### src/rtl/multdiv_issue.sv
// Issue/collect stage between the execute pipeline and the multiplier/divider units.
// Optional macro MULTDIV_FASTPATH_EN resolves trivial operands in IDLE without starting a unit.
module multdiv_issue #(
  parameter int TIMEOUT  = 40,
  parameter int MASK_CYC = 2
) (
  input  logic        clk,
  input  logic        nrst,
  input  logic        req_valid,
  input  logic        req_is_div,
  input  logic [31:0] req_a,
  input  logic [31:0] req_b,
  output logic        req_ready,
  output logic        ctrl_MULT,
  output logic        ctrl_DIV,
  output logic [31:0] unit_a,
  output logic [31:0] unit_b,
  input  logic [31:0] mult_result,
  input  logic        mult_exc,
  input  logic        mult_rdy,
  input  logic [31:0] div_result,
  input  logic        div_exc,
  input  logic        div_rdy,
  output logic        out_valid,
  output logic [31:0] out_result,
  output logic        out_exc,
  input  logic        out_ready,
  output logic        busy
);

  localparam int CNT_W = $clog2(TIMEOUT) + 1;
  localparam logic [CNT_W-1:0] CNT_MAX  = '1;
  localparam logic [CNT_W-1:0] CNT_MASK = CNT_W'(MASK_CYC);
  localparam logic [CNT_W-1:0] CNT_LAST = CNT_W'(TIMEOUT - 1);

  typedef enum logic [1:0] {
    S_IDLE,
    S_LAUNCH,
    S_WAIT,
    S_DONE
  } state_t;

  state_t             r_state;
  state_t             w_state_nxt;
  logic [31:0]        r_a;
  logic [31:0]        r_b;
  logic               r_is_div;
  logic [CNT_W-1:0]   r_cnt;
  logic [31:0]        r_result;
  logic               r_exc;

  logic [31:0]        w_a_nxt;
  logic [31:0]        w_b_nxt;
  logic               w_is_div_nxt;
  logic [CNT_W-1:0]   w_cnt_nxt;
  logic [31:0]        w_result_nxt;
  logic               w_exc_nxt;

  logic               w_sel_rdy;
  logic [31:0]        w_sel_result;
  logic               w_sel_exc;
  logic               w_qual_rdy;

  logic               w_fast_hit;
  logic [31:0]        w_fast_result;
  logic               w_fast_exc;

  // Only the unit that was started is ever listened to.
  assign w_sel_rdy    = r_is_div ? div_rdy    : mult_rdy;
  assign w_sel_result = r_is_div ? div_result : mult_result;
  assign w_sel_exc    = r_is_div ? div_exc    : mult_exc;
  assign w_qual_rdy   = w_sel_rdy && (r_cnt >= CNT_MASK);

`ifdef MULTDIV_FASTPATH_EN
  always_comb begin
    w_fast_hit    = 1'b0;
    w_fast_result = 32'd0;
    w_fast_exc    = 1'b0;
    if (req_is_div) begin
      if (req_b == 32'd0) begin
        w_fast_hit = 1'b1;
        w_fast_exc = 1'b1;
      end else if (req_b == 32'd1) begin
        w_fast_hit    = 1'b1;
        w_fast_result = req_a;
      end
    end else begin
      if ((req_a == 32'd0) || (req_b == 32'd0)) begin
        w_fast_hit = 1'b1;
      end else if (req_b == 32'd1) begin
        w_fast_hit    = 1'b1;
        w_fast_result = req_a;
      end
    end
  end
`else
  assign w_fast_hit    = 1'b0;
  assign w_fast_result = 32'd0;
  assign w_fast_exc    = 1'b0;
`endif

  // NOTE: every output of this block gets a default first, so no path can infer a latch.
  always_comb begin
    w_state_nxt  = r_state;
    w_a_nxt      = r_a;
    w_b_nxt      = r_b;
    w_is_div_nxt = r_is_div;
    w_cnt_nxt    = r_cnt;
    w_result_nxt = r_result;
    w_exc_nxt    = r_exc;

    unique case (r_state)
      S_IDLE: begin
        if (req_valid) begin
          w_a_nxt      = req_a;
          w_b_nxt      = req_b;
          w_is_div_nxt = req_is_div;
          if (w_fast_hit) begin
            w_result_nxt = w_fast_result;
            w_exc_nxt    = w_fast_exc;
            w_state_nxt  = S_DONE;
          end else begin
            w_state_nxt = S_LAUNCH;
          end
        end
      end

      S_LAUNCH: begin
        w_cnt_nxt   = '0;
        w_state_nxt = S_WAIT;
      end

      S_WAIT: begin
        if (r_cnt != CNT_MAX) begin
          w_cnt_nxt = r_cnt + CNT_W'(1);
        end
        // A real result arriving on the last allowed cycle beats the timeout.
        if (w_qual_rdy) begin
          w_result_nxt = w_sel_result;
          w_exc_nxt    = w_sel_exc;
          w_state_nxt  = S_DONE;
        end else if (r_cnt >= CNT_LAST) begin
          w_result_nxt = 32'd0;
          w_exc_nxt    = 1'b1;
          w_state_nxt  = S_DONE;
        end
      end

      S_DONE: begin
        if (out_ready) begin
          w_state_nxt = S_IDLE;
        end
      end

      default: begin
        w_state_nxt = S_IDLE;
      end
    endcase
  end

  // NOTE: state registers use non-blocking assignments so every flop samples pre-edge values.
  always_ff @(posedge clk or negedge nrst) begin
    if (!nrst) begin
      r_state  <= S_IDLE;
      r_a      <= 32'd0;
      r_b      <= 32'd0;
      r_is_div <= 1'b0;
      r_cnt    <= '0;
      r_result <= 32'd0;
      r_exc    <= 1'b0;
    end else begin
      r_state  <= w_state_nxt;
      r_a      <= w_a_nxt;
      r_b      <= w_b_nxt;
      r_is_div <= w_is_div_nxt;
      r_cnt    <= w_cnt_nxt;
      r_result <= w_result_nxt;
      r_exc    <= w_exc_nxt;
    end
  end

  assign req_ready  = (r_state == S_IDLE);
  assign busy       = (r_state != S_IDLE);
  assign ctrl_MULT  = (r_state == S_LAUNCH) && !r_is_div;
  assign ctrl_DIV   = (r_state == S_LAUNCH) &&  r_is_div;
  assign unit_a     = r_a;
  assign unit_b     = r_b;
  assign out_valid  = (r_state == S_DONE);
  assign out_result = r_result;
  assign out_exc    = r_exc;

endmodule

### config.mk
export PLATFORM = asap7
export DESIGN_NAME = multdiv_issue
export DESIGN_NICKNAME = d
export VERILOG_FILES = /design/src/rtl/multdiv_issue.sv
export SDC_FILE = /design/constraint.sdc
export NUM_CORES = 1
export LEC_CHECK = 0
export BUFFER_PORTS_ARGS = -buffer_cell BUFx2_ASAP7_75t_R
export CORE_MARGIN = 1.2
export CORE_UTILIZATION = 40
export CORNER = TC
export CTS_BUF_LIST = BUFx4_ASAP7_75t_R BUFx8_ASAP7_75t_R BUFx16f_ASAP7_75t_R
export DETAILED_ROUTE_END_ITERATION = 10
export PLACE_DENSITY_LB_ADDON = 0.25
export SYNTH_ARGS = -nofsm -noshare
export SYNTH_HDL_FRONTEND = slang
export SYNTH_SLANG_ARGS = --single-unit
### constraint.sdc
# times in ps, capacitances in fF
create_clock -name clk -period 405 [get_ports clk]
set_input_delay 81 -clock clk [delete_from_list [all_inputs] [get_ports clk]]
set_output_delay 81 -clock clk [all_outputs]
set_load 2 [all_outputs]
==> impl_metrics.env, run 1 <==
export IMPL_critPathMaxFanout=13
export IMPL_fp_dieH_um=16.9
export IMPL_htreeDepth=3
export IMPL_grtUsageTotal_pct=8.40
export IMPL_numPortBuffers=238
export IMPL_worst_r2r_setup_slack_ps=84
export IMPL_fp_dieW_um=16.9
export IMPL_grt_pass1_vias=6019
export IMPL_ctsResizeCount=0
export IMPL_hold_violations=0
export IMPL_worstPathArrival_ps=293
export IMPL_grt_pass1_wl_mm=3.11
export IMPL_synth_seq_cells=107
export IMPL_drt_wirelength_per_cell_um=1.92
export IMPL_vias=6367
export IMPL_dpl_cell_count=1021
export IMPL_die_area_sq_um=287
export IMPL_maxCapViolations=0
export IMPL_layoutNonFillerInstCount=1037
export IMPL_cts_buffers=9
export IMPL_power_density_nw_per_um2=16500
export IMPL_synth_cell_types=27
export IMPL_required_ps=324
export IMPL_grt_overflow=0
export IMPL_firstDrtPassIters=4
export IMPL_drt_total_wl_mm=2.00
export IMPL_rows=53
export IMPL_timing_rr_start="r_is_div$_DFFE_PN0P_"
export IMPL_setup_tns_ps=0
export IMPL_fin_crit_sh_pct=92.4
export IMPL_io_pins=239
export IMPL_dp_hpwl_mm=1.56
export IMPL_path_clk_slew_ps=32
export IMPL_area_delta_synth_final_pct=29.9
export IMPL_min_period_ps=374
export IMPL_vias_per_cell=6.14
export IMPL_n_antenna_cell=0
export IMPL_drtIter0Drc=204
export IMPL_yosysWarnings=1
export IMPL_syn_avg_cell_area_sq_um=0.142
export IMPL_core_area_sq_um=207
export IMPL_finalMaxSlewViolations=0
export IMPL_final_cell_mix="BUFx2, DFFASRHQNx1, TIEHIx1, INVx1, AO21x1"
export IMPL_nets=1063
export IMPL_clkSinkCount=107
export IMPL_m4_length_um=239
export IMPL_ctsRootBufferMaster="BUFx4"
export IMPL_crit_start="r_state[0]$_DFFE_PN0P_"
export IMPL_rsz0062_at_grt="false"
export IMPL_min_path_type="input pin to async pin"
export IMPL_worst_pin_slew_ps=143
export IMPL_ys_seq_area_share_pct=48.0
export IMPL_clock_skew_ps=5.33
export IMPL_drive_gt1_share_pct=40.4
export IMPL_setup_viol_count_final=0
export IMPL_cts_setup_buffers=0
export IMPL_leakagePower_nw=70.1
export IMPL_fmax_mhz=2670
export IMPL_status="finished clean"
export IMPL_clk_latency_ps=68
export IMPL_syn_instance_count=597
export IMPL_place_gp_congestion=0.537
export IMPL_relSlewSlack_pct=55.4
export IMPL_clockBufferDepth=2
export IMPL_grt_max_degree=79
export IMPL_route_antenna_remaining_nets=0
export IMPL_endpoint_kind="primary output"
export IMPL_peakVddDrop_mv=3.83
export IMPL_drt_drc_violations_left=0
export IMPL_cts_tree="built"
export IMPL_critPathLaunchType="register"
export IMPL_postCtsHoldBufs=0
export IMPL_initial_core_util_pct=40.8
export IMPL_final_common_cell="BUFx2"
export IMPL_critPathKind="register to primary output"
export IMPL_syn_area_sq_um=84.5
export IMPL_wl_m2_um=781
export IMPL_m3_length_um=823
-- area by class of cell --
| class | count | area [sq um] |
|---|---|---|
| Timing Repair Buffer | 252 | 18.8 |
| Inverter | 107 | 4.69 |
| Fill cell | 1194 | 97.3 |
| Tie cell | 107 | 4.68 |
| Tap cell | 106 | 3.09 |
| Sequential cell | 107 | 40.6 |
| Multi-Input combinational cell | 342 | 35.9 |
| Clock inverter | 6 | 0.991 |
| Clock buffer | 10 | 1.02 |
-- worst max-delay path, stage by stage, from the launching register on --
cell         delay (ps)
DFFASRHQNx1         105
INVx1                59
AND3x1               37
BUFx2                22
-- kinds of logic (layout without fill, tap and decap cells) --
| kind of cell | Yosys count | count (layout) | synth area share (%) |
|---|---|---|---|
| XOR/XNOR | 1 | 1 | 0.190 |
| flip-flops | 107 | 107 | 48.0 |
| buffers and inverters | 147 | 375 | 9.44 |
| AND/OR/NAND/NOR | 191 | 191 | 20.6 |
| other | 1 | 107 | 0.0518 |
| AO/OA/AOI/OAI | 150 | 150 | 21.8 |
-- final timing paths --
check | to | cells past startpoint
hold / removal | unit_a[20]$_DFFE_PN0P_ | 1
hold reg to reg | out_exc$_DFFE_PN0P_ | 1
min in group clk | r_state[1]$_DFFE_PN0P_ | 2
setup / recovery | ctrl_DIV | 3
setup reg to reg | out_result[26]$_DFFE_PN0P_ | 5
max in group asynchronous | out_exc$_DFFE_PN0P_ | 2
-- flip-flops by register name (all words and copies together), names as in the netlist --
name / cells
unit_a: 32
r_cnt: 7
r_is_div: 1
out_result: 32
r_state: 2
unit_b: 32
out_exc: 1
-- report_power, final --
part	internal, mW	switching, mW	total [mW]
Combinational	0.507	0.518	1.02
Clock	0.0535	0.111	0.165
Sequential	0.518	0.101	0.619
-- routing by layer --
metal  global-route usage (%)  part of all wire, %
M3                       14.6                   41
M2                       20.1                   39
M5                       3.91                  7.6
M4                       3.16                   12
M6                          0                    0
M7                          0                    0
-- synthesized netlist by cell type --
library cell | count | area share (%)
AND2x2 | 69 | 7.1
OAI21x1 | 5 | 0.69
INVx2 | 1 | 0.069
AOI221x1 | 1 | 0.24
OR3x1 | 5 | 0.52
AND5x1 | 1 | 0.14
AO21x1 | 101 | 10
NOR2x1 | 67 | 6.9
AND4x1 | 33 | 4.0
AOI21x1 | 4 | 0.55
TIEHIx1 | 1 | 0.052
AO211x2 | 32 | 8.8
OR5x1 | 1 | 0.14
OA211x2 | 1 | 0.14
XNOR2x2 | 1 | 0.19
NAND2x1 | 4 | 0.41
BUFx6f | 5 | 0.86
AO32x1 | 2 | 0.28
AND3x1 | 6 | 0.62
DFFASRHQNx1 | 107 | 48
INVx1 | 106 | 5.5
OR4x1 | 4 | 0.48
BUFx2 | 35 | 3.0
AOI211x1 | 1 | 0.21
NAND2x2 | 1 | 0.17
OA21x2 | 2 | 0.24
AO21x2 | 1 | 0.12
-- per-stage QoR --
stage               total power [mW]  setup WS, ps  hold WS, ps  cell area, sq um  util (%)
floorplan                       1.42           134         59.8              89.1         -
global placement                1.65           100         66.5               108      52.0
detailed placement              1.66          96.4         67.1               108      52.0
CTS                             1.82          30.2         15.5               110      53.0
global route                    1.89          19.0         11.4               110      53.0
finish                          1.81          30.9         13.1               110      53.0
(Power assumes the default switching activity.)
==> run 2, diff against run 1 <==
--- a/config.mk
+++ b/config.mk
@@ -7,11 +7,12 @@
 export LEC_CHECK = 0
 export BUFFER_PORTS_ARGS = -buffer_cell BUFx2_ASAP7_75t_R
 export CORE_MARGIN = 1.2
-export CORE_UTILIZATION = 40
+export CORE_UTILIZATION = 41
 export CORNER = TC
 export CTS_BUF_LIST = BUFx4_ASAP7_75t_R BUFx8_ASAP7_75t_R BUFx16f_ASAP7_75t_R
 export DETAILED_ROUTE_END_ITERATION = 10
 export PLACE_DENSITY_LB_ADDON = 0.25
+export SLEW_MARGIN = 30
 export SYNTH_ARGS = -nofsm -noshare
 export SYNTH_HDL_FRONTEND = slang
 export SYNTH_SLANG_ARGS = --single-unit
==> run 2 against run 1 <==
  * Wire length rose by 0.20%
  * Sequential share of layout area fell by 0.16 points
  * Final area rose by 0.42%
  * Non-clock buffer count rose by 2
==> impl_metrics.env, run 2 (synthesis gave the netlist of run 1 again) <==
export IMPL_status="finished clean"
export IMPL_fin_crit_sh_pct=92.4
export IMPL_final_common_cell="BUFx2"
export IMPL_hold_violations=0
export IMPL_clock_skew_ps=5.84
export IMPL_setup_viol_count_final=0
export IMPL_drt_total_wl_mm=2.00
export IMPL_drt_drc_violations_left=0
export IMPL_m4_length_um=228
export IMPL_route_antenna_remaining_nets=0
export IMPL_rows=52
export IMPL_pwr_share_clk_pct=9.5
export IMPL_core_area_sq_um=201
export IMPL_place_area_sq_um=108
export IMPL_place_gp_congestion=0.543
export IMPL_seq_power_share_pct=33.8
export IMPL_hold_depth=2
export IMPL_switching_power_uw=740
export IMPL_setup_slack_ps=30.8
export IMPL_dpl_cell_count=1021
export IMPL_grt_overflow=0
export IMPL_fillers=1126
export IMPL_grt_pass1_wl_mm=3.07
export IMPL_ctsResizeCount=0
export IMPL_htreeDepth=3
export IMPL_min_period_ps=374
export IMPL_path_clk_slew_ps=34
export IMPL_grt_max_degree=53
export IMPL_rsz0062_at_grt="false"
export IMPL_clkSinkCount=107
export IMPL_io_pins=239
export IMPL_p_int_mw=1.08
export IMPL_postCtsHoldBufs=0
export IMPL_crit_slowest_cell="DFFASRHQNx1"
export IMPL_min_path_type="input pin to register"
export IMPL_finalMaxSlewViolations=0
export IMPL_required_ps=324
export IMPL_final_cell_mix="BUFx2, DFFASRHQNx1, TIEHIx1, INVx1, AO21x1"
export IMPL_endpoint_kind="primary output"
export IMPL_reg2reg_depth=4
export IMPL_seq_area_sq_um=40.6
export IMPL_cts_buffers=9
export IMPL_critPathMaxFanout=13
export IMPL_layoutNonFillerInstCount=1037
export IMPL_clockBufferDepth=2
export IMPL_numPortBuffers=238
export IMPL_swShare_pct=40.6
export IMPL_critPathKind="register to primary output"
export IMPL_vias=6450
export IMPL_crit_cells=3
export IMPL_ctsRootBufferMaster="BUFx4"
export IMPL_cp_top_family="flip-flops"
export IMPL_fp_dieW_um=16.8
export IMPL_fmax_mhz=2670
export IMPL_cts_setup_buffers=0
export IMPL_n_antenna_cell=0
export IMPL_initial_core_util_pct=42.1
export IMPL_drtIter0Drc=174
export IMPL_power_density_nw_per_um2=16500
export IMPL_crit_buf_inv=2
export IMPL_grtUsageTotal_pct=8.48
export IMPL_relSlewSlack_pct=58.0
export IMPL_setup_tns_ps=0
export IMPL_drt_wirelength_per_cell_um=1.93
export IMPL_crit_chain="INVx1 -> AND3x1 -> BUFx2"
export IMPL_die_area_sq_um=281
export IMPL_area_delta_synth_final_pct=30.5
export IMPL_holdWs_ps=16.0
export IMPL_multi_input_area_sq_um=35.9
export IMPL_utilization_pct=54.9
export IMPL_cts_tree="built"
export IMPL_post_place_ws_ps=91.1
export IMPL_nets=1065
export IMPL_final_area_sq_um=110
export IMPL_leakagePower_nw=70.7
export IMPL_power_frac_comb_pct=56.7
export IMPL_dp_hpwl_mm=1.56
export IMPL_total_power_mw=1.82
export IMPL_worstPathArrival_ps=293
export IMPL_grt_pass1_vias=6018
export IMPL_m3_length_um=874
export IMPL_maxCapViolations=0
export IMPL_wl_m2_um=747
export IMPL_vias_per_cell=6.22
export IMPL_critPathLaunchType="register"
export IMPL_firstDrtPassIters=4
export IMPL_fp_dieH_um=16.8
export IMPL_clk_latency_ps=69
export IMPL_drive_gt1_share_pct=40.5
export IMPL_crit_path_max_incr_delay_ps=106
export IMPL_peakVddDrop_mv=3.85
export IMPL_worst_pin_slew_ps=134
-- run 2: cell types whose count changed in the layout (fill, tap and decap cells not counted), sizes merged --
cell	previous run	this run
BUF	262	263
CKINVDC	2	3
-- run 2: final timing paths --
| check | startpoint | to | slack [ps] |
|---|---|---|---|
| worst max-delay path | r_state[0]$_DFFE_PN0P_ | ctrl_MULT | 31 |
| worst min-delay path | out_ready | r_state[1]$_DFFE_PN0P_ | 16 |
| worst max register to register | r_state[0]$_DFFE_PN0P_ | unit_a[25]$_DFFE_PN0P_ | 80 |
| worst min register to register | out_exc$_DFFE_PN0P_ | out_exc$_DFFE_PN0P_ | 66 |
| max in group asynchronous | nrst | unit_b[27]$_DFFE_PN0P_ | 284 |
| min in group asynchronous | nrst | out_result[17]$_DFFE_PN0P_ | 25 |
-- run 2: layout make-up --
class | count | share of cell area, %
multi-input cells | 342 | 32.6
clock buffers | 9 | 0.833
well taps | 104 | 2.75
tie cells | 107 | 4.25
repair buffers | 254 | 17.2
inverters | 107 | 4.26
flip-flops and latches | 107 | 36.8
clock inverters | 7 | 1.31
-- run 2: metal layers --
metal | vias to the layer above | track usage [%] | share of wire [%]
M1 | 2482 | - | -
M6 | 0 | 0 | 0
M5 | 2 | 4.15 | 7.4
M2 | 3366 | 19.2 | 37
M3 | 463 | 15.7 | 44
M7 | - | 0 | 0
M4 | 137 | 3.04 | 11
-- run 2: power by group through the flow --
stage               clock network [mW]  logic, mW  registers (mW)
detailed placement                   0       1.04           0.626
global placement                     0       1.03           0.625
global route                     0.186       1.09           0.625
floorplan                            0      0.810           0.611
finish                           0.173       1.03           0.615
CTS                              0.177       1.04           0.616
-- run 2: worst reg2reg max path: cells and delay by family (launching register included) --
family / cells / stage delay [ps]
AND/OR/NAND/NOR: 2 / 127
flip-flops: 1 / 106
buffers and inverters: 1 / 64
AO/OA/AOI/OAI: 1 / 24
==> run 3, diff against run 2 <==
--- a/config.mk
+++ b/config.mk
@@ -5,6 +5,7 @@
 export SDC_FILE = /design/constraint.sdc
 export NUM_CORES = 1
 export LEC_CHECK = 0
+export ABC_AREA = 1
 export BUFFER_PORTS_ARGS = -buffer_cell BUFx2_ASAP7_75t_R
 export CORE_MARGIN = 1.2
 export CORE_UTILIZATION = 41
==> run 3 against run 2 <==
  * Final area is 5.4% lower
  * Non-clock buffer count is 6 lower
  * Area after synthesis is 6.8% lower
  * Synthesized cell count is 5.4% lower
  * Count of clock-buffer cells in the layout stayed put
  * Critical endpoint is now ctrl_DIV
  * Cell count is 3.4% lower
  * Largest cell class unchanged
  * Clock power is 3% lower
==> impl_metrics.env, run 3 <==
export IMPL_rows=50
export IMPL_drtIter0Drc=142
export IMPL_yosysWarnings=1
export IMPL_drt_wirelength_per_cell_um=1.81
export IMPL_dp_hpwl_mm=1.42
export IMPL_total_power_mw=1.71
export IMPL_r2r_end="r_state[0]$_DFFE_PN0P_"
export IMPL_rsz0062_at_grt="false"
export IMPL_final_cell_mix="BUFx2, INVx1, DFFASRHQNx1, TIEHIx1, NOR2x1"
export IMPL_io_pins=239
export IMPL_setup_tns_ps=0
export IMPL_timing_rr_start="r_is_div$_DFFE_PN0P_"
export IMPL_drive_gt1_share_pct=34.4
export IMPL_core_area_sq_um=186
export IMPL_grtUsageTotal_pct=8.29
export IMPL_async_reset_ff_share_pct=100
export IMPL_grt_pass1_vias=5580
export IMPL_grt_overflow=0
export IMPL_hp_start="out_ready"
export IMPL_peakVddDrop_mv=4.35
export IMPL_final_common_cell="BUFx2"
export IMPL_synth_top_area_share_pct=51.5
export IMPL_setup_viol_count_final=0
export IMPL_fillers=1063
export IMPL_worst_pin_slew_ps=137
export IMPL_fp_dieW_um=16.3
export IMPL_min_path_type="input pin to register"
export IMPL_syn_instance_count=565
export IMPL_pwr_share_clk_pct=9.8
export IMPL_drt_total_wl_mm=1.81
export IMPL_place_gp_congestion=0.549
export IMPL_yosysTopAreaCell="DFFASRHQNx1"
export IMPL_clockBufferDepth=2
export IMPL_route_antenna_remaining_nets=0
export IMPL_ys_flop_type="DFFASRHQNx1"
export IMPL_critPathLaunchType="register"
export IMPL_synth_cell_types=23
export IMPL_required_ps=324
export IMPL_synth_commonest_cells="INVx1, DFFASRHQNx1, NOR2x1"
export IMPL_swShare_pct=42.7
export IMPL_synth_most_common_cell="INVx1"
export IMPL_top_usage_layer="M2"
export IMPL_worstPathArrival_ps=283
export IMPL_vias=5847
export IMPL_post_place_ws_ps=48.0
export IMPL_power_density_nw_per_um2=16400
export IMPL_firstDrtPassIters=4
export IMPL_fp_dieH_um=16.3
export IMPL_ctsResizeCount=0
export IMPL_finalMaxSlewViolations=0
export IMPL_synth_seq_cells=107
export IMPL_use_m3_pct=13.8
export IMPL_clkSinkCount=107
export IMPL_switching_power_uw=729
export IMPL_hold_path_end="r_state[1]$_DFFE_PN0P_"
export IMPL_clk_latency_ps=67
export IMPL_crit_start="r_is_div$_DFFE_PN0P_"
export IMPL_area_delta_synth_final_pct=32.5
export IMPL_fin_crit_sh_pct=90.0
export IMPL_critPathMaxFanout=13
export IMPL_endpoint_kind="primary output"
export IMPL_use_m2_pct=18.6
export IMPL_htreeDepth=3
export IMPL_nets=1034
export IMPL_cts_buffers=9
export IMPL_leakagePower_nw=65.8
export IMPL_path_clk_slew_ps=33
export IMPL_maxCapViolations=0
export IMPL_grtUsagem4_pct=5.53
export IMPL_critPathKind="register to primary output"
export IMPL_syn_area_sq_um=78.7
export IMPL_status="finished clean"
export IMPL_relSlewSlack_pct=57.2
export IMPL_grt_pass1_wl_mm=2.83
export IMPL_die_area_sq_um=264
export IMPL_p_int_uw=978
export IMPL_synth_area_top_cells="DFFASRHQNx1, NOR2x1, AO21x1"
export IMPL_drt_drc_violations_left=0
export IMPL_worst_r2r_setup_slack_ps=50
export IMPL_vias_per_cell=5.84
export IMPL_n_antenna_cell=0
export IMPL_grt_max_degree=132
export IMPL_syn_avg_cell_area_sq_um=0.139
export IMPL_numPortBuffers=238
export IMPL_cts_tree="built"
export IMPL_clock_skew_ps=4.52
export IMPL_hold_violations=0
export IMPL_seq_power_share_pct=37.7
export IMPL_min_period_ps=364
export IMPL_fmax_mhz=2740
export IMPL_hold_depth=2
export IMPL_reg2reg_depth=7
export IMPL_setup_slack_ps=40.6
export IMPL_initial_core_util_pct=42.4
export IMPL_ys_seq_area_share_pct=51.5
export IMPL_power_frac_comb_pct=52.4
export IMPL_ctsRootBufferMaster="BUFx4"
-- run 3: changes by cell type after synthesis, sizes merged, moves of 9 or more --
| cell | delta |
|---|---|
| AO211 | -32 |
| AOI21 | +37 |
| OAI21 | +31 |
| AND4 | -32 |
| AO21 | -34 |
| OR3 | +29 |
| NOR2 | +9 |
| AND2 | -30 |
-- run 3: repair_timing --
action,4_1_cts,5_1_grt
setup buffers,0,0
hold endpoints to repair,0,8
hold buffers,0,1
-- run 3: layout make-up --
class / count / area, sq um / share of cell area (%)
Inverter: 110 / 4.84 / 4.64
Multi-Input combinational cell: 314 / 30.3 / 29.1
Clock buffer: 9 / 0.919 / 0.880
Tie cell: 107 / 4.68 / 4.49
Sequential cell: 107 / 40.6 / 38.9
Timing Repair Buffer: 248 / 18.7 / 18.0
Tap cell: 100 / 2.92 / 2.79
Clock inverter: 7 / 1.34 / 1.29
-- run 3: kinds of logic after synthesis --
group	share of synthesized area [%]
other	0.0556
AO/OA/AOI/OAI	19.3
AND/OR/NAND/NOR	19.3
flip-flops	51.5
buffers and inverters	9.91
-- run 3: per-layer routing --
metal  wire, um  share of wire, %
M6            0                 0
M3          732                40
M5          110               6.1
M7            0                 0
M4          280                15
M2          689                38
-- run 3: worst max path at each step --
stage	endpoint	cells after the start
floorplan	ctrl_DIV	4
global placement	r_state[0]$_DFFE_PN0P_	7
detailed placement	r_state[0]$_DFFE_PN0P_	7
CTS	ctrl_DIV	3
global route	ctrl_DIV	3
finish	ctrl_DIV	3
-- run 3: power groups by stage --
| stage | logic [mW] | registers (mW) | clock network (mW) |
|---|---|---|---|
| 3_3_place_gp | 0.892 | 0.653 | 0 |
| 6_report | 0.895 | 0.644 | 0.168 |
| 2_1_floorplan | 0.694 | 0.629 | 0 |
| 4_1_cts | 0.901 | 0.645 | 0.171 |
| 5_1_grt | 0.949 | 0.655 | 0.180 |
| 3_5_place_dp | 0.900 | 0.653 | 0 |
-- run 3: critical path, cell delays in order (launching register included) --
cell	delay [ps]
DFFASRHQNx1	102
INVx2	55
AND3x1	34
BUFx2	23
-- run 3: through the flow --
| stage | hold WS [ps] | util [%] | instance area [sq um] | cells |
|---|---|---|---|---|
| floorplan | 54.8 | - | 83.4 | 671 |
| global placement | 56.4 | 54.6 | 102 | 984 |
| detailed placement | 56.5 | 54.6 | 102 | 984 |
| CTS | 1.23 | 55.9 | 104 | 1000 |
| global route | 11.4 | 56.1 | 104 | 1002 |
| finish | 18.5 | 56.1 | 104 | 1002 |
